This run uses the IHP SG13G2 PDK with a modified .lib file. The gates' delay, capacitance and power values were changed, so the results differ from those of the original IHP SG13G2. The other PDK files (.lef, .gds, wire RC) are unchanged.

$ cat config.mk
export PLATFORM = ihp-sg13g2
export DESIGN_NAME = logo_motion
export DESIGN_NICKNAME = d
export VERILOG_FILES = /design/src/rtl/logo_motion_pkg.sv /design/src/rtl/logo_motion_axis_bounce.sv /design/src/rtl/logo_motion.sv
export SDC_FILE = /design/constraint.sdc
export NUM_CORES = 1
export LEC_CHECK = 0
export BUFFER_PORTS_ARGS = -buffer_cell sg13g2_buf_1
export CAP_MARGIN = 30
export CORE_MARGIN = 20
export CORE_UTILIZATION = 52
export CTS_BUF_LIST = sg13g2_buf_8
export CTS_CLUSTER_SIZE = 4
export DETAILED_ROUTE_END_ITERATION = 16
export LIB_FILES = /design/modified/sg13g2_stdcell_typ_1p20V_25C.lib
export PLACE_DENSITY_LB_ADDON = 0.08
export SYNTH_ARGS = -nofsm -noshare
export SYNTH_HDL_FRONTEND = slang
export SYNTH_SLANG_ARGS = --single-unit
$ cat constraint.sdc
create_clock -name clk -period 0.9 [get_ports clk]
set_clock_uncertainty 0.15 [all_clocks]
set_input_delay 0.18 -clock clk [delete_from_list [all_inputs] [get_ports clk]]
set_output_delay 0.18 -clock clk [all_outputs]
set_load 0.05 [all_outputs]
$ cat src/rtl/logo_motion_pkg.sv
// Shared screen geometry and FSM encoding for the logo motion controller and graphics block.
package logo_motion_pkg;

  localparam int H_ACTIVE    = 640;
  localparam int V_ACTIVE    = 480;
  localparam int WIDTH_LOGO  = 80;
  localparam int HEIGHT_LOGO = 96;
  localparam int POS_W       = 10;

  typedef enum logic [1:0] {
    ST_IDLE   = 2'd0,
    ST_MOVE_X = 2'd1,
    ST_MOVE_Y = 2'd2,
    ST_DONE   = 2'd3
  } state_t;

endpackage

$ cat src/rtl/logo_motion_axis_bounce.sv
// One axis of the bouncing motion: steps the position and reflects off either wall.
module axis_bounce
  import logo_motion_pkg::*;
#(
  parameter int LIMIT = 640,
  parameter int SIZE  = 80,
  parameter int STEP  = 1
) (
  input  logic [POS_W-1:0] pos,
  input  logic             dir,
  output logic [POS_W-1:0] next_pos,
  output logic             next_dir,
  output logic             hit
);

  // 11-bit headroom so pos+SIZE+STEP never wraps.
  logic [POS_W:0] pos_w;
  assign pos_w = {1'b0, pos};

  // Forward step clamps to the far wall when it would overshoot; backward clamps to 0.
  always_comb begin
    next_pos = pos;
    next_dir = dir;
    hit      = 1'b0;
    if (dir) begin
      if (pos_w + 11'(SIZE) + 11'(STEP) > 11'(LIMIT)) begin
        next_pos = 10'(LIMIT - SIZE);
        next_dir = 1'b0;
        hit      = 1'b1;
      end else begin
        next_pos = 10'(pos_w + 11'(STEP));
      end
    end else begin
      if (pos_w < 11'(STEP)) begin
        next_pos = '0;
        next_dir = 1'b1;
        hit      = 1'b1;
      end else begin
        next_pos = 10'(pos_w - 11'(STEP));
      end
    end
  end

endmodule

$ cat src/rtl/logo_motion.sv
// Per-frame logo motion controller: moves the logo once per FRAME_DIV frames at vertical blank start.
//
// state   | meaning
// IDLE    | waiting for vertical blank start (frame divider counting)
// MOVE_X  | new x position visible this cycle
// MOVE_Y  | new y position visible this cycle
// DONE    | update/corner pulse; bounce count already advanced
//
// Each register is loaded on the edge that enters the named state, so x lands one
// cycle after blank start, y two cycles after, and the update pulse on the third.
module logo_motion
  import logo_motion_pkg::*;
#(
  parameter int STEP_X    = 1,
  parameter int STEP_Y    = 1,
  parameter int FRAME_DIV = 1,
  parameter int X_INIT    = 0,
  parameter int Y_INIT    = 0
) (
  input  logic             clk,
  input  logic             clr,
  input  logic [POS_W-1:0] x_px,
  input  logic [POS_W-1:0] y_px,
  input  logic             run,
  output logic [POS_W-1:0] x_logo,
  output logic [POS_W-1:0] y_logo,
  output logic             dir_x,
  output logic             dir_y,
  output logic             update,
  output logic             corner,
  output logic [7:0]       bounce_cnt
);

  localparam logic [3:0] FRAME_LAST = 4'(FRAME_DIV - 1);

  state_t           state_q, state_d;
  logic [POS_W-1:0] x_q, x_d, y_q, y_d;
  logic             dir_x_q, dir_x_d, dir_y_q, dir_y_d;
  logic             hit_x_q, hit_x_d, hit_y_q, hit_y_d;
  logic             update_q, update_d, corner_q, corner_d;
  logic [7:0]       bounce_q, bounce_d;
  logic [3:0]       frame_q, frame_d;
  logic             in_blank_q, in_blank_d;

  logic [POS_W-1:0] x_nxt, y_nxt;
  logic             dir_x_nxt, dir_y_nxt, hit_x_nxt, hit_y_nxt;
  logic             blank_start;

  // Vertical blank timing depends on the line count alone.
  logic unused_x_px;
  assign unused_x_px = ^x_px;

  assign in_blank_d  = (y_px >= 10'(V_ACTIVE));
  assign blank_start = in_blank_d & ~in_blank_q;

  axis_bounce #(.LIMIT(H_ACTIVE), .SIZE(WIDTH_LOGO), .STEP(STEP_X)) u_axis_x (
    .pos(x_q), .dir(dir_x_q), .next_pos(x_nxt), .next_dir(dir_x_nxt), .hit(hit_x_nxt)
  );

  axis_bounce #(.LIMIT(V_ACTIVE), .SIZE(HEIGHT_LOGO), .STEP(STEP_Y)) u_axis_y (
    .pos(y_q), .dir(dir_y_q), .next_pos(y_nxt), .next_dir(dir_y_nxt), .hit(hit_y_nxt)
  );

  // Next-state and register loads; update/corner default to 0 so they pulse for one cycle.
  always_comb begin
    state_d  = state_q;
    x_d      = x_q;
    y_d      = y_q;
    dir_x_d  = dir_x_q;
    dir_y_d  = dir_y_q;
    hit_x_d  = hit_x_q;
    hit_y_d  = hit_y_q;
    update_d = 1'b0;
    corner_d = 1'b0;
    bounce_d = bounce_q;
    frame_d  = frame_q;
    unique case (state_q)
      ST_IDLE: begin
        if (!run) begin
          frame_d = '0;
        end else if (blank_start) begin
          if (frame_q == FRAME_LAST) begin
            frame_d = '0;
            x_d     = x_nxt;
            dir_x_d = dir_x_nxt;
            hit_x_d = hit_x_nxt;
            state_d = ST_MOVE_X;
          end else begin
            frame_d = frame_q + 4'd1;
          end
        end
      end
      ST_MOVE_X: begin
        y_d     = y_nxt;
        dir_y_d = dir_y_nxt;
        hit_y_d = hit_y_nxt;
        state_d = ST_MOVE_Y;
      end
      ST_MOVE_Y: begin
        update_d = 1'b1;
        corner_d = hit_x_q & hit_y_q;
        if ((hit_x_q | hit_y_q) && bounce_q != 8'hFF) begin
          bounce_d = bounce_q + 8'd1;
        end
        state_d = ST_DONE;
      end
      ST_DONE: begin
        state_d = ST_IDLE;
      end
      default: state_d = ST_IDLE;
    endcase
  end

  // State and datapath registers, all cleared asynchronously by clr.
  always_ff @(posedge clk or negedge clr) begin
    if (!clr) begin
      state_q    <= ST_IDLE;
      x_q        <= 10'(X_INIT);
      y_q        <= 10'(Y_INIT);
      dir_x_q    <= 1'b1;
      dir_y_q    <= 1'b1;
      hit_x_q    <= 1'b0;
      hit_y_q    <= 1'b0;
      update_q   <= 1'b0;
      corner_q   <= 1'b0;
      bounce_q   <= '0;
      frame_q    <= '0;
      in_blank_q <= 1'b0;
    end else begin
      state_q    <= state_d;
      x_q        <= x_d;
      y_q        <= y_d;
      dir_x_q    <= dir_x_d;
      dir_y_q    <= dir_y_d;
      hit_x_q    <= hit_x_d;
      hit_y_q    <= hit_y_d;
      update_q   <= update_d;
      corner_q   <= corner_d;
      bounce_q   <= bounce_d;
      frame_q    <= frame_d;
      in_blank_q <= in_blank_d;
    end
  end

  assign x_logo     = x_q;
  assign y_logo     = y_q;
  assign dir_x      = dir_x_q;
  assign dir_y      = dir_y_q;
  assign update     = update_q;
  assign corner     = corner_q;
  assign bounce_cnt = bounce_q;

endmodule
$ cat ihp-sg13g2_excerpts/config.mk
# Some lines of ihp-sg13g2/config.mk
# A value set with ?= is a default, which the design's own settings replace.
export DONT_USE_CELLS += \
sg13g2_lgcp_1 \
sg13g2_sighold \
sg13g2_slgcp_1 \
sg13g2_dfrbp_2
export IO_PLACER_V ?= Metal2
export IO_PLACER_H ?= Metal3
export MIN_ROUTING_LAYER    ?= Metal2
export MAX_ROUTING_LAYER    ?= Metal5
$ cat ihp-sg13g2_excerpts/tech.lef
# Some lines of ihp-sg13g2/lef/sg13g2_tech.lef
LAYER Metal2
  TYPE ROUTING ;
  DIRECTION VERTICAL ;
  PITCH 0.48 ;
  WIDTH 0.20 ;
END Metal2
LAYER Metal3
  TYPE ROUTING ;
  DIRECTION HORIZONTAL ;
  PITCH 0.42 ;
  WIDTH 0.20 ;
END Metal3
LAYER Metal4
  TYPE ROUTING ;
  DIRECTION VERTICAL ;
  PITCH 0.48 ;
  WIDTH 0.20 ;
END Metal4
LAYER Metal5
  TYPE ROUTING ;
  DIRECTION HORIZONTAL ;
  PITCH 0.42 ;
  WIDTH 0.20 ;
END Metal5
# Some lines of ihp-sg13g2/lef/sg13g2_stdcell.lef
SITE CoreSite
  CLASS CORE ;
  SIZE 0.48 BY 3.78 ;
END CoreSite
$ cat ihp-sg13g2_excerpts/setRC.tcl
# Some lines of ihp-sg13g2/setRC.tcl
# Resistance in kohm and capacitance in pF, per um of wire. Final timing uses extracted values instead.
set_layer_rc -layer Metal2 -resistance 2.53519E-03 -capacitance 1.69121E-04
set_layer_rc -layer Metal3 -resistance 1.54329E-03 -capacitance 1.82832E-04
set_layer_rc -layer Metal4 -resistance 6.31424E-04 -capacitance 1.66454E-04
set_layer_rc -layer Metal5 -resistance 6.84051E-04 -capacitance 8.57431E-05
set_wire_rc -signal -resistance 2.07259E-03 -capacitance 1.73072E-04
set_wire_rc -clock -resistance 2.48603E-03 -capacitance 1.44812E-04
$ cat ihp-sg13g2_excerpts/modified/cells.lib
/* modified .lib: these are not the original PDK's values */
/* Excerpt of the modified library that the flow read. Cells: for some kinds of gate, the type with
   the most instances after synthesis of run 1. Some cells of the worst setup path after synthesis
   of run 1 are included. Some of that path's arcs have their delay table, with only the index
   points near the path's slews and loads. Where several tables fit an arc's edges, the slowest sets
   its delay; tables that set no delay on this path are left out. Further tables are examples, with
   their first few index points only. Other cells, attributes and tables are omitted. */
/* /design/modified/sg13g2_stdcell_typ_1p20V_25C.lib (modified) */
library (sg13g2_stdcell_typ_1p20V_25C) {
  delay_model : table_lookup;
  capacitive_load_unit (1,pf);
  leakage_power_unit : "1pW";
  time_unit : "1ns";
  voltage_unit : "1V";
  nom_voltage : 1.2;
  power_lut_template (POWER_7x7ds1) {
    variable_1 : input_transition_time;
    variable_2 : total_output_net_capacitance;
  }
  lu_table_template (TIMING_DELAY_7x7ds1) {
    variable_1 : input_net_transition;
    variable_2 : total_output_net_capacitance;
  }
  power_lut_template (passive_POWER_7x1ds1) {
    variable_1 : input_transition_time;
  }
  cell (sg13g2_a21oi_1) {
    area : 9.072;
    cell_leakage_power : 184.308;
    pin (Y) {
      direction : "output";
      function : "!((A1*A2)+B1)";
    }
    pin (A1) {
      direction : "input";
      capacitance : 0.00343587;
      rise_capacitance : 0.00340395;
      fall_capacitance : 0.00346779;
    }
    pin (A2) {
      direction : "input";
      capacitance : 0.00347642;
      rise_capacitance : 0.00352923;
      fall_capacitance : 0.0034236;
    }
    pin (B1) {
      direction : "input";
      capacitance : 0.00328125;
      rise_capacitance : 0.00336163;
      fall_capacitance : 0.00320088;
    }
  }
  cell (sg13g2_a22oi_1) {
    area : 10.8486;
    pin (Y) {
      direction : "output";
      function : "!((A1*A2)+(B1*B2))";
      timing () {
        related_pin : "A2";
        timing_sense : negative_unate;
        timing_type : combinational;
        when : "(A1 * B1)";
        cell_rise (TIMING_DELAY_7x7ds1) {
          index_1 ("0.0186, 0.0966");
          index_2 ("0.001, 0.0234");
          values ( \
            "0.0515688, 0.161423", \
            "0.0768072, 0.189799" \
          );
        }
      }
    }
    pin (A1) {
      direction : "input";
      capacitance : 0.00353812;
      rise_capacitance : 0.00351185;
      fall_capacitance : 0.00356438;
    }
    pin (A2) {
      direction : "input";
      capacitance : 0.00352909;
      rise_capacitance : 0.00358765;
      fall_capacitance : 0.00347054;
    }
    pin (B1) {
      direction : "input";
      capacitance : 0.00346317;
      rise_capacitance : 0.00361956;
      fall_capacitance : 0.0033068;
    }
    pin (B2) {
      direction : "input";
      capacitance : 0.00343754;
      rise_capacitance : 0.00350982;
      fall_capacitance : 0.00336528;
    }
  }
  cell (sg13g2_and2_1) {
    area : 9.072;
    cell_leakage_power : 172.013;
    pin (X) {
      direction : "output";
      function : "(A*B)";
    }
    pin (A) {
      direction : "input";
      capacitance : 0.00289852;
      rise_capacitance : 0.00290058;
      fall_capacitance : 0.00289644;
    }
    pin (B) {
      direction : "input";
      capacitance : 0.00289118;
      rise_capacitance : 0.00295203;
      fall_capacitance : 0.00283032;
    }
  }
  cell (sg13g2_and4_1) {
    area : 14.5152;
    pin (X) {
      direction : "output";
      function : "(A*B*C*D)";
      timing () {
        related_pin : "B";
        timing_sense : positive_unate;
        timing_type : combinational;
        cell_rise (TIMING_DELAY_7x7ds1) {
          index_1 ("0.0186, 0.0966");
          index_2 ("0.001, 0.0234");
          values ( \
            "0.100791, 0.16653", \
            "0.124066, 0.190031" \
          );
        }
      }
      timing () {
        related_pin : "C";
        timing_sense : positive_unate;
        timing_type : combinational;
        cell_rise (TIMING_DELAY_7x7ds1) {
          index_1 ("0.0186, 0.0966");
          index_2 ("0.001, 0.0234");
          values ( \
            "0.107185, 0.172925", \
            "0.129548, 0.195516" \
          );
        }
      }
    }
    pin (A) {
      direction : "input";
      capacitance : 0.00270154;
      rise_capacitance : 0.0026863;
      fall_capacitance : 0.00271678;
    }
    pin (B) {
      direction : "input";
      capacitance : 0.0028452;
      rise_capacitance : 0.0028845;
      fall_capacitance : 0.00280589;
    }
    pin (C) {
      direction : "input";
      capacitance : 0.00283996;
      rise_capacitance : 0.00288987;
      fall_capacitance : 0.00279005;
    }
    pin (D) {
      direction : "input";
      capacitance : 0.00284903;
      rise_capacitance : 0.0029097;
      fall_capacitance : 0.00278835;
    }
  }
  cell (sg13g2_buf_1) {
    area : 7.2576;
    cell_leakage_power : 156.65;
    pin (X) {
      direction : "output";
      function : "A";
      timing () {
        related_pin : "A";
        timing_sense : positive_unate;
        timing_type : combinational;
        cell_rise (TIMING_DELAY_7x7ds1) {
          index_1 ("0.0186, 0.0966, 0.174");
          index_2 ("0.001, 0.0234");
          values ( \
            "0.0392637, 0.0910989", \
            "0.0655497, 0.11789", \
            "0.0819925, 0.134915" \
          );
        }
      }
    }
    pin (A) {
      direction : "input";
      capacitance : 0.00208232;
      rise_capacitance : 0.00210931;
      fall_capacitance : 0.00205533;
    }
  }
  cell (sg13g2_dfrbpq_1) {
    area : 48.9888;
    cell_leakage_power : 689.197;
    pin (Q) {
      direction : "output";
      function : "IQ";
      timing () {
        related_pin : "CLK";
        timing_sense : non_unate;
        timing_type : rising_edge;
        cell_rise (TIMING_DELAY_7x7ds1) {
          index_1 ("0.0186, 0.0966");
          index_2 ("0.039, 0.0648");
          values ( \
            "0.182762, 0.232352", \
            "0.209162, 0.258506" \
          );
        }
      }
    }
    pin (CLK) {
      direction : "input";
      capacitance : 0.0025758;
      rise_capacitance : 0.0027615;
      fall_capacitance : 0.00235916;
      internal_power () {
        rise_power (passive_POWER_7x1ds1) {
          index_1 ("0.0186, 0.0966, 0.174");
          values ( \
            "0.0121515, 0.0117266, 0.0117556" \
          );
        }
      }
    }
    pin (D) {
      direction : "input";
      capacitance : 0.00132025;
      rise_capacitance : 0.00131086;
      fall_capacitance : 0.00132964;
    }
    pin (RESET_B) {
      direction : "input";
      capacitance : 0.00473059;
      rise_capacitance : 0.00473983;
      fall_capacitance : 0.00472289;
    }
    ff (IQ,IQN) {
      clear : "RESET_B'";
      clocked_on : "CLK";
      next_state : "D";
    }
  }
  cell (sg13g2_inv_1) {
    area : 5.4432;
    cell_leakage_power : 83.1642;
    pin (Y) {
      direction : "output";
      function : "!(A)";
      timing () {
        related_pin : "A";
        timing_sense : negative_unate;
        timing_type : combinational;
        cell_fall (TIMING_DELAY_7x7ds1) {
          index_1 ("0.0186, 0.0966");
          index_2 ("0.001, 0.0234, 0.039");
          values ( \
            "0.012328, 0.0447319, 0.066097", \
            "0.0246042, 0.073067, 0.0963988" \
          );
        }
      }
    }
    pin (A) {
      direction : "input";
      capacitance : 0.0030395;
      rise_capacitance : 0.00309435;
      fall_capacitance : 0.00298465;
    }
  }
  cell (sg13g2_mux2_1) {
    area : 18.144;
    cell_leakage_power : 502.532;
    pin (X) {
      direction : "output";
      function : "(!S*A0)+(S*A1)";
      timing () {
        related_pin : "A0";
        timing_sense : positive_unate;
        timing_type : combinational;
        cell_rise (TIMING_DELAY_7x7ds1) {
          index_1 ("0.0186, 0.0966, 0.174");
          index_2 ("0.001, 0.0234");
          values ( \
            "0.0466575, 0.0883638", \
            "0.0676308, 0.109534", \
            "0.081903, 0.124333" \
          );
        }
      }
    }
    pin (A0) {
      direction : "input";
      capacitance : 0.0025303;
      rise_capacitance : 0.00256894;
      fall_capacitance : 0.00249165;
    }
    pin (A1) {
      direction : "input";
      capacitance : 0.002625;
      rise_capacitance : 0.00266348;
      fall_capacitance : 0.00258651;
    }
    pin (S) {
      direction : "input";
      capacitance : 0.00459578;
      rise_capacitance : 0.0046379;
      fall_capacitance : 0.00455367;
    }
  }
  cell (sg13g2_nand2_1) {
    area : 7.2576;
    cell_leakage_power : 111.306;
    pin (Y) {
      direction : "output";
      function : "!(A*B)";
      timing () {
        related_pin : "A";
        timing_sense : negative_unate;
        timing_type : combinational;
        cell_rise (TIMING_DELAY_7x7ds1) {
          index_1 ("0.0186, 0.0966, 0.174");
          index_2 ("0.001, 0.0234, 0.039");
          values ( \
            "0.0168113, 0.0642766, 0.096271", \
            "0.0323421, 0.0958396, 0.128975", \
            "0.0400927, 0.120848, 0.157941" \
          );
        }
      }
      internal_power () {
        related_pin : "B";
        rise_power (POWER_7x7ds1) {
          index_1 ("0.0186, 0.0966");
          index_2 ("0.001, 0.0234");
          values ( \
            "0.0020716, 0.00222829", \
            "0.00190959, 0.00208372" \
          );
        }
      }
    }
    pin (A) {
      direction : "input";
      capacitance : 0.00277049;
      rise_capacitance : 0.00281053;
      fall_capacitance : 0.00273045;
    }
    pin (B) {
      direction : "input";
      capacitance : 0.002859;
      rise_capacitance : 0.00297219;
      fall_capacitance : 0.00274579;
    }
  }
  cell (sg13g2_nor2_1) {
    area : 7.2576;
    cell_leakage_power : 121.068;
    pin (Y) {
      direction : "output";
      function : "!(A+B)";
      timing () {
        related_pin : "A";
        timing_sense : negative_unate;
        timing_type : combinational;
        cell_rise (TIMING_DELAY_7x7ds1) {
          index_1 ("0.0186, 0.0966, 0.174");
          index_2 ("0.001, 0.0234");
          values ( \
            "0.039431, 0.162542", \
            "0.061674, 0.191798", \
            "0.0737599, 0.217324" \
          );
        }
      }
    }
    pin (A) {
      direction : "input";
      capacitance : 0.00261498;
      rise_capacitance : 0.00259047;
      fall_capacitance : 0.00263949;
    }
    pin (B) {
      direction : "input";
      capacitance : 0.00251039;
      rise_capacitance : 0.00257378;
      fall_capacitance : 0.00244699;
    }
  }
  cell (sg13g2_o21ai_1) {
    area : 9.072;
    cell_leakage_power : 269.743;
    pin (Y) {
      direction : "output";
      function : "!((A1+A2)*B1)";
      timing () {
        related_pin : "A1";
        timing_sense : negative_unate;
        timing_type : combinational;
        cell_rise (TIMING_DELAY_7x7ds1) {
          index_1 ("0.0186, 0.0966");
          index_2 ("0.001, 0.0234");
          values ( \
            "0.0360944, 0.120759", \
            "0.0514881, 0.138257" \
          );
        }
      }
      internal_power () {
        related_pin : "B1";
        rise_power (POWER_7x7ds1) {
          index_1 ("0.0186, 0.0966");
          index_2 ("0.001, 0.0234");
          values ( \
            "0.00210589, 0.0027445", \
            "0.00191518, 0.002451" \
          );
        }
      }
    }
    pin (A1) {
      direction : "input";
      capacitance : 0.00269724;
      rise_capacitance : 0.00277134;
      fall_capacitance : 0.00262314;
    }
    pin (A2) {
      direction : "input";
      capacitance : 0.00267248;
      rise_capacitance : 0.00282203;
      fall_capacitance : 0.00252293;
    }
    pin (B1) {
      direction : "input";
      capacitance : 0.0025677;
      rise_capacitance : 0.0026397;
      fall_capacitance : 0.00249571;
    }
  }
  cell (sg13g2_or4_1) {
    area : 14.5152;
    cell_leakage_power : 184.922;
    pin (X) {
      direction : "output";
      function : "(A+B+C+D)";
      timing () {
        related_pin : "D";
        timing_sense : positive_unate;
        timing_type : combinational;
        cell_fall (TIMING_DELAY_7x7ds1) {
          index_1 ("0.0186, 0.0966, 0.174");
          index_2 ("0.001, 0.0234");
          values ( \
            "0.0816159, 0.131915", \
            "0.0966141, 0.147118", \
            "0.110518, 0.161253" \
          );
        }
      }
    }
    pin (A) {
      direction : "input";
      capacitance : 0.00222555;
      rise_capacitance : 0.00223688;
      fall_capacitance : 0.00221422;
    }
    pin (B) {
      direction : "input";
      capacitance : 0.00214755;
      rise_capacitance : 0.00217774;
      fall_capacitance : 0.00211737;
    }
    pin (C) {
      direction : "input";
      capacitance : 0.00211938;
      rise_capacitance : 0.00216322;
      fall_capacitance : 0.00207554;
    }
    pin (D) {
      direction : "input";
      capacitance : 0.00204877;
      rise_capacitance : 0.00213845;
      fall_capacitance : 0.00195909;
    }
  }
  cell (sg13g2_xnor2_1) {
    area : 14.5152;
    cell_leakage_power : 461.598;
    pin (Y) {
      direction : "output";
      function : "!(A^B)";
      timing () {
        related_pin : "A";
        timing_sense : non_unate;
        timing_type : combinational;
        cell_rise (TIMING_DELAY_7x7ds1) {
          index_1 ("0.0186, 0.0966, 0.174");
          index_2 ("0.001, 0.0234");
          values ( \
            "0.0348135, 0.119306", \
            "0.0524402, 0.139893", \
            "0.0633902, 0.157675" \
          );
        }
      }
    }
    pin (A) {
      direction : "input";
      capacitance : 0.00528448;
      rise_capacitance : 0.00531568;
      fall_capacitance : 0.00525328;
    }
    pin (B) {
      direction : "input";
      capacitance : 0.00478301;
      rise_capacitance : 0.00480303;
      fall_capacitance : 0.00476299;
    }
  }
}
(results with the modified .lib)
==> After elaboration in Yosys (flattened, before gate mapping) <==
Index checks and enable logic that the tools add are counted.
Widths: inputs -> output; s select.
{ "op_classes": {"n_addsub": 10, "n_mul": 0, "n_div": 0, "order_cmp": 5, "n_eq_ne": 8, "shifts": 0, "mux": 25, "bitwise": 4, "reduce_logical": 7} }
{ "op_table": {"columns": ["operator", "count"], "rows": [
  ["$mux 10", 6],
  ["$add 10x7->11 const B", 2],
  ["$add 11x1->11 const B", 2],
  ["$add 10x1->10 const B", 2],
  ["$lt 10x1->1 const B", 2],
  ["$sub 10x1->10 const B", 2],
  ["$mux 1", 12],
  ["$mux 4", 3],
  ["$gt 11x10->1 const B", 1],
  ["$gt 11x9->1 const B", 1],
  ["$ge 10x9->1 const B", 1],
  ["$add 8x1->8 const B", 1],
  ["$ne 8x8->1 const B", 1],
  ["$pmux 2 s4", 1],
  ["$mux 2", 3],
  ["$ne 2x2->1 const B", 3],
  ["$add 4x1->4 const B", 1],
  ["$eq 2x2->1 const B", 2],
  ["$logic_not 4->1", 1],
  ["$reduce_and 2->1", 2],
  ["$reduce_and 4->1", 1],
  ["$reduce_and 3->1", 1],
  ["$and 1x1->1", 2],
  ["$eq 2x1->1 const B", 1],
  ["5 further kinds", 5]
]} }
{ "totals": {"ff_bits": 41, "latchBits": 0, "mem_bits_rw": 0, "rom_bits": 0, "input_bits": 23, "out_inout_bits": 32, "memories": 0} }

==> Depth between registers and ports, before layout <==
Gate-level depths: netlist of run 1.
{ "logic_depth": {"depth_word": 5, "mapped_depth": 7, "depth_no_buf": 6} }

==> Modules after synthesis <==
A second synthesis of run 1 with hierarchy kept.
{ "hier_totals": {"cells_unflattened": 324, "hier_area_um2": 5069.1} }
{ "by_module_without_submodules": {"columns": ["module", "n_inst", "cells_each", "area_each_um2"], "rows": [
  ["logo_motion", 1, 143, 3182.5],
  ["axis_bounce (u_axis_x)", 1, 97, 1008.7],
  ["axis_bounce (u_axis_y)", 1, 84, 878.0]
]} }

==> Least setup slack after synthesis of run 1 <==
No wires, ideal clock.
{ "synth_timing": {"path_type": "register to register", "start": "reg x_q[1] (netlist: x_logo[1])", "end": "reg x_q[9] (netlist: x_logo[9])", "t_arrival_ns": 0.823, "path_slack_ns": -0.158, "path_stages_with_launch": 8, "synth_period_minus_slack_ns": 1.058, "cell_sequence": "dfrbpq_1 > buf_2 > and4_1 > buf_1 > and4_1 > inv_1 > or4_1 > a22oi_1"} }
{ "synth_between": {"elab_chain_cells": 5, "word_cells_on_any_way": 9, "classes_between": "4 x add/sub; 2 x order compare; 3 x mux"} }
{ "synth_rtl": {"columns": ["item", "line_no", "text"], "rows": [
  ["start, declared", "logo_motion.sv:37", "logic [POS_W-1:0] x_q, x_d, y_q, y_d;"],
  ["start signal, assigned", "logo_motion.sv:118", "x_q <= 10'(X_INIT);"],
  ["$add 10x7->11", "logo_motion_axis_bounce.sv:26", "if (pos_w + 11'(SIZE) + 11'(STEP) > 11'(LIMIT)) begin"],
  ["$add 11x1->11", "logo_motion_axis_bounce.sv:26", null],
  ["$gt 11x10->1", "logo_motion_axis_bounce.sv:26", null],
  ["$mux 10", "logo_motion_axis_bounce.sv:26", null],
  ["$mux 10 (*)", "logo_motion_axis_bounce.sv:25", "if (dir) begin"]
]} }
Mark *: on every way between the ends. The rest lies on a longest branch, timed or not.
A chain may end at the register's enable or synchronous reset.

==> Worst setup path after layout of run 1 <==
{ "layout_timing": {"start": "reg frame_q[1]", "end": "reg dir_x_q (netlist: dir_x)"} }
{ "layout_between": {"elab_chain_cells": 2} }
{ "layout_rtl": {"columns": ["item", "line_no", "text"], "rows": [
  ["start, declared", "logo_motion.sv:42", "logic [3:0] frame_q, frame_d;"],
  ["start signal, assigned", "logo_motion.sv:140", "frame_q <= frame_d;"],
  ["$logic_not 4->1", "logo_motion.sv:82", "if (frame_q == FRAME_LAST) begin"],
  ["$reduce_and 4->1 (no source line)", null, null],
  ["end signal, assigned", "logo_motion.sv:133", "dir_x_q <= dir_x_d;"],
  ["end, declared", "logo_motion.sv:38", "logic dir_x_q, dir_x_d, dir_y_q, dir_y_d;"]
]} }
No other way between the ends.

==> The excerpt's cells in the synthesized netlist of run 1 <==
{ "synth_cells_by_type": {"columns": ["cell", "count", "area_um2"], "rows": [
  ["dfrbpq_1", 41, 2008.5],
  ["o21ai_1", 40, 362.9],
  ["nand2_1", 25, 181.4],
  ["nor2_1", 21, 152.4],
  ["a21oi_1", 19, 172.4],
  ["inv_1", 18, 98.0],
  ["buf_1", 7, 50.8],
  ["and2_1", 6, 54.4],
  ["and4_1", 5, 72.6],
  ["a22oi_1", 5, 54.2],
  ["mux2_1", 4, 72.6],
  ["or4_1", 3, 43.5],
  ["xnor2_1", 3, 43.5],
  ["types not in the excerpt (17)", 105, 1168.5],
  ["total", 302, 4535.8]
]} }

==> Slew, load and delay along the worst setup path after synthesis of run 1 <==
No wires, ideal clock.
{ "synth_launch": {"path_type": "register to register", "launch_clock_arrival_ns": 0.0000} }
{ "synth_arcs": {"columns": ["cell", "arc", "edge_in_out", "input_slew_ns", "fanout", "load_cap_pF", "arc_delay_ns"], "rows": [
  ["dfrbpq_1", "CLK->Q", "rise->rise", 0.0000, 2, 0.0524, 0.2024],
  ["buf_2", "A->X", "rise->rise", 0.1515, 9, 0.0248, 0.1171],
  ["and4_1", "B->X", "rise->rise", 0.0513, 1, 0.0021, 0.1138],
  ["buf_1", "A->X", "rise->rise", 0.0293, 7, 0.0196, 0.0859],
  ["and4_1", "C->X", "rise->rise", 0.0700, 2, 0.0067, 0.1386],
  ["inv_1", "A->Y", "rise->fall", 0.0419, 2, 0.0053, 0.0232],
  ["or4_1", "D->X", "fall->fall", 0.0169, 1, 0.0035, 0.0868],
  ["a22oi_1", "A2->Y", "fall->rise", 0.0253, 1, 0.0013, 0.0553]
]} }
{ "synth_capture": {"t_arrival_ns": 0.8231, "required_time_ns": 0.6648, "path_slack_ns": -0.1583} }

(results with the modified .lib)
==> qor.txt, run 1 <==
Residual DRC count -> 0
Proportion of layout cells with a drive suffix above 1 -> 0.195
Top area cells in the synthesized netlist -> sg13g2_dfrbpq_1 44%, sg13g2_o21ai_1 8.0%, sg13g2_nand2_1 4.0%
Relative slew slack -> 0.929
Number of instances in the synthesized netlist -> 302
Post-synthesis instance area -> 0.00454 mm^2
Violated checks -> negative setup slack
Length of routed Metal3 wiring -> 4.12 mm
I/O pin count -> 55
Vias after detailed routing -> 2,589
R2r startpoint -> frame_q[1]$_DFFE_PN0P_
Sequential cell fraction of total power -> 0.495
Req. time, crit path -> 0.80 ns
GR Util All Layers -> 0.0736
Number of max-fanout violations in the final report -> 0
Net count of the finished layout -> 449
Worst Path Arrival -> 0.84 ns
Total iterations of the first detailed-routing run -> 4
Metal4 routed WL -> 318 um
Row count -> 23
Die Height -> 133 um
Uppermost routed layer -> Metal5
Hpwl dp -> 7.21 mm
Final antenna diode count -> 0
Power density relative to cell area -> 1170 mW/mm^2
Setup slack of the most critical reg-to-reg path -> -0.04 ns
Internal power -> 5.02 mW
Tap cells -> 0
Pre-CTS setup slack -> -0.143 ns
Outcome -> complete, but fails checks
Area growth from synthesis to layout -> 30.4%
Category of the worst setup path capture point -> flip-flop
Maximum count of clock buffers along a single path -> 2
Starting density of the core -> 0.560
Worst-skew pair later-pin latency -> 0.13 ns
Number of antenna violations at the first check in global routing -> 0
Proportion of netlist area held by the largest area contributor -> 0.443
Floorplan Core Area -> 0.00810 mm^2
Final Slew Violations -> 0
Largest driver fanout on the critical path -> 8
RSZ-0062 raised after global routing -> true
Leading area contributor after synthesis -> sg13g2_dfrbpq_1
Combined area of the multi-input logic cells -> 0.00241 mm^2
TritonCTS clock tree -> done
Post-route cell area -> 0.00591 mm^2
Most used DFF post-synth -> sg13g2_dfrbpq_1
Kind of start point of the critical path -> flip-flop
Setup CP Type -> flip-flop to flip-flop
Die boundary width -> 133 um
Last weighted congestion value of the routability-driven placer -> 0.509
Final critical-path setup slack -> -0.0429 ns
Cell leakage power -> 301 nW
Synth cell types -> 30
Hold Fails Final Rpt -> 0
R2r worst-path depth -> 7
Initial drt markers -> 161
Number of port buffers -> 39
Final worst path period need -> 0.943 ns
Least-Margin Pin Slew -> 0.179 ns
Average vias per placed instance -> 6.01
Flip-flop and latch count after synthesis -> 41
Hold_buf cts -> 0
Worst hold slack after final layout -> 0.0317 ns
Most frequently used cell type in the post-synthesis netlist -> sg13g2_dfrbpq_1
Syn Area/Cell -> 15.0 um^2
Sequential element share of the synthesized area -> 0.443
Routed Antenna Nets -> 0
Most used standard cells in the synthesized netlist -> 41 x sg13g2_dfrbpq_1, 40 x sg13g2_o21ai_1, 25 x sg13g2_nand2_1
Metal2 wire length -> 4.88 mm
Maximum resistive drop on vdd -> 10,500 uV
Final cell count without fillers -> 431
Final wirelength -> 9.34 mm
Clock root buffer -> sg13g2_buf_8
Cell count after placement -> 404
Total area of sequential cells -> 0.00204 mm^2
Depth of the CTS H-tree -> 3
Routed wire length per instance -> 21.7 um
Peak Freq -> 1060 MHz
Clock slew at reported path FFs -> 0.02 ns
Warnings from Yosys -> 1
Aggregate global routing overflow -> 0
Origin of the worst setup path -> frame_q[1]$_DFFE_PN0P_
Filler instances -> 389
Sw Ratio -> 0.276
Setup-violating endpoint count in the final report -> 14
Final cycle utilization of the critical path -> 1.05
Area after DPL -> 0.00547 mm^2
DIE AREA -> 0.0178 mm^2
Hold path start -> bounce_cnt[4]$_DFFE_PN0P_
Sw Pwr -> 1.91 mW
Sink Count -> 41
Number of clock buffers inserted by TritonCTS -> 9
Kind of path behind the tightest hold check -> flip-flop to flip-flop
Termination of the worst setup path -> dir_x$_DFFE_PN1P_
Number of global-route vias before repair -> 2,569
Clock power frac -> 0.207
Net count of the mapped netlist -> 325
Pin count of the biggest net entering global routing -> 9
Number of maximum-capacitance violations -> 0
Global-route wire length before repair -> 15.0 mm
Combinational power share -> 0.298
Critical register-to-register path endpoint -> dir_x$_DFFE_PN1P_
## critical path, cell delays in order, from the launching register on
cell and delay [ns]:
sg13g2_dfrbpq_2 0.12, sg13g2_nor4_2 0.13, sg13g2_nand4_1 0.12, sg13g2_buf_4 0.09, sg13g2_nor2_2 0.05, sg13g2_buf_8 0.07, sg13g2_mux2_1 0.09, sg13g2_or2_1 0.05
## layout by cell type, fill, tap and decap left out, types with 6 or more instances in the layout
cell             count
sg13g2_buf_1        98
sg13g2_buf_8        17
sg13g2_nand2b_1      9
sg13g2_nand3_1      14
sg13g2_a221oi_1      9
sg13g2_inv_1        25
sg13g2_o21ai_1      40
sg13g2_a21oi_1      16
sg13g2_nor3_1        9
sg13g2_a21o_1       11
sg13g2_dfrbpq_1     23
sg13g2_dfrbpq_2     18
sg13g2_nor4_2        6
sg13g2_nor2_1       18
sg13g2_nand2_1      23
sg13g2_buf_2        19
sg13g2_nand4_1       8
## logic make-up (layout without fill, tap and decap cells)
family | Yosys count | in the layout | synth area share
simple gates | 133 | 133 | 0.277
compound gates | 85 | 85 | 0.193
flops | 41 | 41 | 0.443
buf+inv | 33 | 162 | 0.0524
xor+xnor | 6 | 6 | 0.0192
mux | 4 | 4 | 0.0160
## through the flow
| step | util | total power [mW] | TNS (ns) |
|---|---|---|---|
| floorplan | - | 4.84 | -0.543 |
| global placement | 0.675 | 5.31 | -1.18 |
| detailed placement | 0.675 | 5.36 | -1.74 |
| CTS | 0.716 | 6.86 | -0.333 |
| global route | 0.730 | 7.23 | -1.63 |
| finish | 0.730 | 6.93 | -0.299 |
## metal layers
metal   vias up  GRT usage
Metal5        -          0
Metal4        2          0
Metal3       56      0.115
Metal2     1155      0.188
Metal1     1376          -
## cell type report
cell class,instances,area share
clock buffers,9,0.0359
flip-flops and latches,41,0.345
multi-input cells,228,0.407
clock inverters,7,0.00644
repair buffers,128,0.189
inverters,18,0.0166
## timing repair
action / in CTS / in global routing
resized for setup: 14 / 16
pin swaps: 7 / 22
endpoints found under the setup margin: 24 / 33
setup buffers: 4 / 8
## worst min-delay path by stage
| stage | slack, ns | end | cells after the start |
|---|---|---|---|
| global route | 0.05 | bounce_cnt[3]$_DFFE_PN0P_ | 1 |
| finish | 0.03 | bounce_cnt[4]$_DFFE_PN0P_ | 1 |
| detailed placement | 0.03 | bounce_cnt[4]$_DFFE_PN0P_ | 1 |
| CTS | 0.04 | bounce_cnt[4]$_DFFE_PN0P_ | 1 |
| global placement | 0.03 | bounce_cnt[5]$_DFFE_PN0P_ | 1 |
| floorplan | 0.03 | hit_y_q$_DFFE_PN0P_ | 2 |
## power by group through the flow
stage | registers (mW) | clock network (mW) | logic (mW)
2_1_floorplan | 3.89 | 0 | 0.948
3_3_place_gp | 3.42 | 0 | 1.89
3_5_place_dp | 3.43 | 0 | 1.93
4_1_cts | 3.41 | 1.47 | 1.98
5_1_grt | 3.47 | 1.53 | 2.23
6_report | 3.43 | 1.44 | 2.07
## sequential cells by signal (all words and copies together), names as in the netlist
| signal | count |
|---|---|
| bounce_cnt | 8 |
| corner | 1 |
| dir_x | 1 |
| dir_y | 1 |
| frame_q | 4 |
| hit_x_q | 1 |
| hit_y_q | 1 |
| in_blank_q | 1 |
| state_q | 2 |
| update | 1 |
| x_logo | 10 |
| y_logo | 10 |
Power figures use the tool's default switching activity.
==> run 2: changes to the inputs <==
--- a/config.mk
+++ b/config.mk
@@ -16,2 +16,3 @@
 export PLACE_DENSITY_LB_ADDON = 0.08
+export SKIP_LAST_GASP = 1
 export SYNTH_ARGS = -nofsm -noshare
--- a/constraint.sdc
+++ b/constraint.sdc
@@ -4,2 +4,2 @@
 set_output_delay 0.18 -clock clk [all_outputs]
-set_load 0.05 [all_outputs]
+set_load 0.01 [all_outputs]
(results with the modified .lib)
==> run 2 against run 1 <==
  * The flow still finishes with violations (negative setup slack)
  * Sequential share of layout area up 0.057 points
  * Non-clock buffer count grew 5
  * Combinational power fell by 19%
  * Final area is 1.3% lower
  * Worst setup slack better by 0.0049 ns
  * Global-route usage up 0.063 points
  * Critical endpoint is now x_logo[6]$_DFFE_PN0P_
  * Clock power hardly changed
  * Hold slack better by 0.0091 ns
  * Count of clock-buffer cells in the layout is the same
  * Register-to-register slack is essentially flat
  * Utilization fell by 0.96 points
==> qor.txt, run 2 (same netlist as run 1, synthesis figures left out) <==
Row count -> 23 (unchanged)
DIE AREA -> 0.0178 mm^2 (unchanged)
Power density relative to cell area -> 1110 mW/mm^2 (-5.0%)
Category of the worst setup path capture point -> flip-flop
Number of clock buffers inserted by TritonCTS -> 9 (unchanged)
Hold_buf cts -> 0 (unchanged)
Sink Count -> 41 (unchanged)
Total iterations of the first detailed-routing run -> 4 (unchanged)
Number of maximum-capacitance violations -> 0 (unchanged)
Vias after detailed routing -> 2,616 (+1.0%)
Slowest stage delay, CP -> 0.12 ns (about the same)
Outcome -> complete, but fails checks
Worst-skew pair later-pin latency -> 0.13 ns (about the same)
Die Height -> 133 um (unchanged)
Cell-by-cell listing of the critical path -> nor4_2 -> nand4_1 -> nand2b_1 -> buf_4 -> buf_8 -> a221oi_1 -> a21oi_1
Clock slew at reported path FFs -> 0.03 ns (about the same)
Final antenna diode count -> 0 (unchanged)
Area after DPL -> 0.00538 mm^2 (-1.7%)
Net count of the finished layout -> 454 (+1.1%)
Average vias per placed instance -> 6.00 (-0.12%)
Final cell count without fillers -> 436 (+1.2%)
Last weighted congestion value of the routability-driven placer -> 0.491 (-3.5%)
Residual DRC count -> 0 (unchanged)
Setup slack of the most critical reg-to-reg path -> -0.04 ns (about the same)
Final cycle utilization of the critical path -> 1.04 (-0.00542)
Kind of path behind the tightest hold check -> flip-flop to flip-flop
Most used cells in the layout excluding fill and tap cells -> 107 x sg13g2_buf_1, 40 x sg13g2_o21ai_1, 36 x sg13g2_dfrbpq_1
Filler instances -> 384 (-1.3%)
Final critical-path setup slack -> -0.0381 ns (+0.00488 ns)
Initial drt markers -> 194 (+20%)
Total area of sequential cells -> 0.00202 mm^2 (-1.2%)
Hold path start -> bounce_cnt[5]$_DFFE_PN0P_
Length of routed Metal3 wiring -> 4.18 mm (+1.6%)
Clock root buffer -> sg13g2_buf_8
Cell leakage power -> 313 nW (+4.0%)
R2r startpoint -> frame_q[1]$_DFFE_PN0P_
Most common cell after layout, fill and taps aside -> sg13g2_buf_1
Proportion of layout cells with a drive suffix above 1 -> 0.154 (-0.0412)
Req. time, crit path -> 0.80 ns (about the same)
Hold Fails Final Rpt -> 0 (unchanged)
Final Slew Violations -> 0 (unchanged)
Area growth from synthesis to layout -> 28.6%
Metal4 routed WL -> 312 um (-1.9%)
Kind of start point of the critical path -> flip-flop
Starting density of the core -> 0.560 (unchanged)
GR Util All Layers -> 0.0742 (+0.000633)
Combined area of the multi-input logic cells -> 0.00241 mm^2 (about the same)
Number of antenna violations at the first check in global routing -> 0 (unchanged)
Metal2 wire length -> 5.00 mm (+2.5%)
Number of global-route vias before repair -> 2,580 (+0.43%)
Violated checks -> negative setup slack
Die boundary width -> 133 um (unchanged)
Tap cells -> 0 (unchanged)
Final wirelength -> 9.49 mm (+1.6%)
Routed Antenna Nets -> 0 (unchanged)
Hpwl dp -> 7.30 mm (+1.3%)
RSZ-0062 raised after global routing -> true
Setup CP Type -> flip-flop to flip-flop
Global-route wire length before repair -> 15.1 mm (+0.86%)
Post-route cell area -> 0.00584 mm^2 (-1.3%)
Routed wire length per instance -> 21.8 um (+0.45%)
Relative slew slack -> 0.929 (about the same)
Final worst path period need -> 0.938 ns (-0.00488 ns)
Origin of the worst setup path -> frame_q[1]$_DFFE_PN0P_
Pin count of the biggest net entering global routing -> 9 (unchanged)
Setup-violating endpoint count in the final report -> 19 (+5)
Number of port buffers -> 39 (unchanged)
I/O pin count -> 55 (unchanged)
Worst Path Arrival -> 0.84 ns (about the same)
Number of max-fanout violations in the final report -> 0 (unchanged)
Maximum resistive drop on vdd -> 16,300 uV (+55%)
Largest driver fanout on the critical path -> 5 (-3)
Cell count after placement -> 408 (+0.99%)
Maximum count of clock buffers along a single path -> 2 (unchanged)
Peak Freq -> 1070 MHz (+0.52%)
Aggregate global routing overflow -> 0 (unchanged)
Slowest stage cell, crit path -> sg13g2_dfrbpq_2
Depth of the CTS H-tree -> 3 (unchanged)
Floorplan Core Area -> 0.00810 mm^2 (unchanged)
TritonCTS clock tree -> done
Least-Margin Pin Slew -> 0.178 ns (-0.00145 ns)
run 2: cell types whose count changed in the layout (fill, tap and decap cells not counted), sizes merged:
cell,before,now
buf,137,142
run 2: routing by layer:
metal	vias up	track usage	share of wire
Metal5	-	0	0
Metal4	0	0.000803	0.033
Metal3	64	0.116	0.44
Metal2	1166	0.190	0.53
Metal1	1386	-	-
run 2: power breakdown:
part,switching [mW],internal [mW]
Combinational,0.874,0.796
Clock,0.481,0.969
Sequential,0.185,3.20
Total,1.54,4.96
run 2: metrics by stage:
stage          setup TNS, ns  power [mW]  setup WS [ns]   util  hold WS [ns]
4_1_cts               -0.239        6.45        -0.0392  0.704        0.0389
5_1_grt                -1.64        6.80        -0.0955  0.721        0.0529
3_5_place_dp           -2.07        4.93         -0.170  0.664        0.0352
2_1_floorplan         -0.330        4.28        -0.0574      -        0.0253
6_report              -0.392        6.50        -0.0381  0.721        0.0408
3_3_place_gp           -1.39        4.90         -0.127  0.664        0.0304
run 2: critical path: cells and delay by family, from the launching register on:
family / cells / cell delay (ns)
simple gates: 3 / 0.31
compound gates: 2 / 0.15
buf+inv: 2 / 0.13
flops: 1 / 0.12
run 2: area by class of cell:
class                   instances  share of cell area
clock buffers                   9              0.0364
clock inverters                 7             0.00653
inverters                      18              0.0168
multi-input cells             228               0.412
flip-flops and latches         41               0.346
repair buffers                133               0.182
run 2: worst paths after layout:
check	endpoint	cells after the start
max	x_logo[6]$_DFFE_PN0P_	7
max reg2reg	x_logo[6]$_DFFE_PN0P_	7
min in group asynchronous	frame_q[1]$_DFFE_PN0P_	1
min reg2reg	bounce_cnt[5]$_DFFE_PN0P_	1
min	bounce_cnt[5]$_DFFE_PN0P_	1
max in group asynchronous	y_logo[4]$_DFFE_PN0P_	2
run 2: repair_timing:
| item | in CTS | in global routing |
|---|---|---|
| resized for setup | 8 | 21 |
| pin swaps | 7 | 16 |
| setup endpoints to repair | 15 | 31 |
| hold endpoints to repair | 0 | 0 |
| setup buffers | 4 | 8 |
==> run 3: changes to the inputs <==
HOLD_SLACK_MARGIN = 0.05   (was not set)
RECOVER_POWER = 100   (was not set)
(results with the modified .lib)
==> run 3 against run 2 <==
  * Count of clock-buffer cells in the layout did not move
  * Die area did not move
  * Sequential share of layout area fell by 0.11 points
  * Combinational power barely moved
  * The flow still finishes with violations (negative setup slack)
  * Non-clock buffer count rose by 2
  * Utilization rose by 0.22 points
  * Fmax fell by 0.17%
  * Worst setup slack got worse by 0.0016 ns
  * Critical path type unchanged
  * Hold slack improved by 0.0075 ns
  * First-iteration DRC count fell by 6.7%
==> qor.txt, run 3 (same netlist as run 1, synthesis figures left out) <==
Outcome -> complete, but fails checks
Violated checks -> negative setup slack
Final wirelength -> 9.45 mm (-0.42%)
I/O pin count -> 55 (unchanged)
Vias after detailed routing -> 2,648 (+1.2%)
Length of routed Metal3 wiring -> 4.25 mm (+1.7%)
Pre-CTS setup slack -> -0.170 ns (unchanged)
Category of the worst setup path capture point -> flip-flop
Starting density of the core -> 0.560 (unchanged)
Clock root buffer -> sg13g2_buf_8
TritonCTS clock tree -> done
Power density relative to cell area -> 1110 mW/mm^2 (-0.58%)
Tot Pwr -> 6.48 mW (-0.27%)
Die boundary width -> 133 um (unchanged)
Final cell count without fillers -> 438 (+0.46%)
Kind of path behind the tightest hold check -> flip-flop to flip-flop
Final cycle utilization of the critical path -> 1.04 (+0.00182)
Slowest stage cell, crit path -> sg13g2_dfrbpq_2
Final antenna diode count -> 0 (unchanged)
Relative slew slack -> 0.928 (-0.00144)
Row count -> 23 (unchanged)
Maximum count of clock buffers along a single path -> 2 (unchanged)
Initial drt markers -> 181 (-6.7%)
Largest delay contributor family on the critical path -> simple AND/OR/NAND/NOR gates
Final critical-path setup slack -> -0.0397 ns (-0.00164 ns)
Pin count of the biggest net entering global routing -> 9 (unchanged)
Final worst path period need -> 0.940 ns (+0.00164 ns)
Peak Freq -> 1060 MHz (-0.17%)
Setup CP Type -> flip-flop to flip-flop
Metal4 routed WL -> 323 um (+3.5%)
Worst hold slack after final layout -> 0.0483 ns (+0.00749 ns)
Aggregate global routing overflow -> 0 (unchanged)
Share of the core filled with cells -> 0.723 (+0.00224)
Number of global-route vias before repair -> 2,584 (+0.16%)
Routed wire length per instance -> 21.6 um (-0.88%)
Slowest stage delay, CP -> 0.12 ns (about the same)
Cell count after placement -> 408 (unchanged)
Net count of the finished layout -> 456 (+0.44%)
Routed Antenna Nets -> 0 (unchanged)
Worst Path Arrival -> 0.84 ns (about the same)
Floorplan Core Area -> 0.00810 mm^2 (unchanged)
Number of antenna violations at the first check in global routing -> 0 (unchanged)
Number of buffer and inverter stages on the critical path -> 2 (unchanged)
DIE AREA -> 0.0178 mm^2 (unchanged)
Tap cells -> 0 (unchanged)
Final Slew Violations -> 0 (unchanged)
Most used cells in the layout excluding fill and tap cells -> 110 x sg13g2_buf_1, 40 x sg13g2_o21ai_1, 36 x sg13g2_dfrbpq_1
Clock slew at reported path FFs -> 0.03 ns (about the same)
Req. time, crit path -> 0.80 ns (about the same)
Average vias per placed instance -> 6.05 (+0.76%)
Global-route wire length before repair -> 15.2 mm (+0.29%)
Die Height -> 133 um (unchanged)
Cell leakage power -> 311 nW (-0.59%)
Least-Margin Pin Slew -> 0.181 ns (+0.00360 ns)
Setup-violating endpoint count in the final report -> 16 (-3)
Cell-by-cell listing of the critical path -> nor4_2 -> nand4_1 -> nand2b_1 -> buf_4 -> buf_8 -> a221oi_1 -> a21oi_1
Uppermost routed layer -> Metal4
Proportion of layout cells with a drive suffix above 1 -> 0.144 (-0.00983)
Last weighted congestion value of the routability-driven placer -> 0.491 (unchanged)
R2r startpoint -> frame_q[1]$_DFFE_PN0P_
Largest driver fanout on the critical path -> 5 (unchanged)
Maximum resistive drop on vdd -> 16,200 uV (-0.22%)
Kind of start point of the critical path -> flip-flop
Origin of the worst setup path -> frame_q[1]$_DFFE_PN0P_
Number of port buffers -> 39 (unchanged)
Hold Fails Final Rpt -> 0 (unchanged)
Most common cell after layout, fill and taps aside -> sg13g2_buf_1
Metal2 wire length -> 4.87 mm (-2.4%)
Residual DRC count -> 0 (unchanged)
Number of clock buffers inserted by TritonCTS -> 9 (unchanged)
Sink Count -> 41 (unchanged)
Number of maximum-capacitance violations -> 0 (unchanged)
Total iterations of the first detailed-routing run -> 4 (unchanged)
Number of max-fanout violations in the final report -> 0 (unchanged)
RSZ-0062 raised after global routing -> true
Hold path start -> bounce_cnt[3]$_DFFE_PN0P_
Area growth from synthesis to layout -> 29.0%
Hpwl dp -> 7.30 mm (unchanged)
GR Util All Layers -> 0.0745 (+0.000288)
Worst-skew pair later-pin latency -> 0.13 ns (about the same)
Depth of the CTS H-tree -> 3 (unchanged)
## run 3: per-layer routing
layer / GRT usage / vias to the layer above
Metal1: - / 1387
Metal2: 0.191 / 1181
Metal3: 0.116 / 80
Metal4: 0.000803 / 0
Metal5: 0 / -
## run 3: per-stage QoR
stage               area [um^2]  setup TNS [ns]
global route               5850           -1.51
global placement           5380           -1.39
detailed placement         5380           -2.07
finish                     5850          -0.328
floorplan                  4590          -0.330
CTS                        5730          -0.239
## run 3: report_power, final
| group | switching, mW | internal, mW |
|---|---|---|
| clock network | 0.485 | 0.969 |
| logic | 0.867 | 0.784 |
| registers | 0.184 | 3.20 |
## run 3: path summary, 6_finish.rpt
| kind | endpoint | slack [ns] | cells after the start |
|---|---|---|---|
| max | x_logo[6]$_DFFE_PN0P_ | -0.04 | 7 |
| min | bounce_cnt[3]$_DFFE_PN0P_ | 0.05 | 1 |
| max reg2reg | x_logo[6]$_DFFE_PN0P_ | -0.04 | 7 |
| min reg2reg | bounce_cnt[3]$_DFFE_PN0P_ | 0.05 | 1 |
| max in group asynchronous | bounce_cnt[7]$_DFFE_PN0P_ | 0.28 | 2 |
| min in group asynchronous | frame_q[1]$_DFFE_PN0P_ | 0.12 | 1 |
## run 3: cell type report
class	count	area, um^2
repair buffers	135	1090
flip-flops and latches	41	2020
clock buffers	9	212
fillers	382	2240
multi-input cells	228	2400
clock inverters	7	38.1
inverters	18	98.0
## run 3: timing repair
item | in CTS | in global routing
endpoints found under the setup margin | 15 | 31
hold buffers | 2 | 0
endpoints found under the hold margin | 2 | 0
gates resized for setup | 8 | 21
setup buffers | 4 | 8
pin swaps | 7 | 16
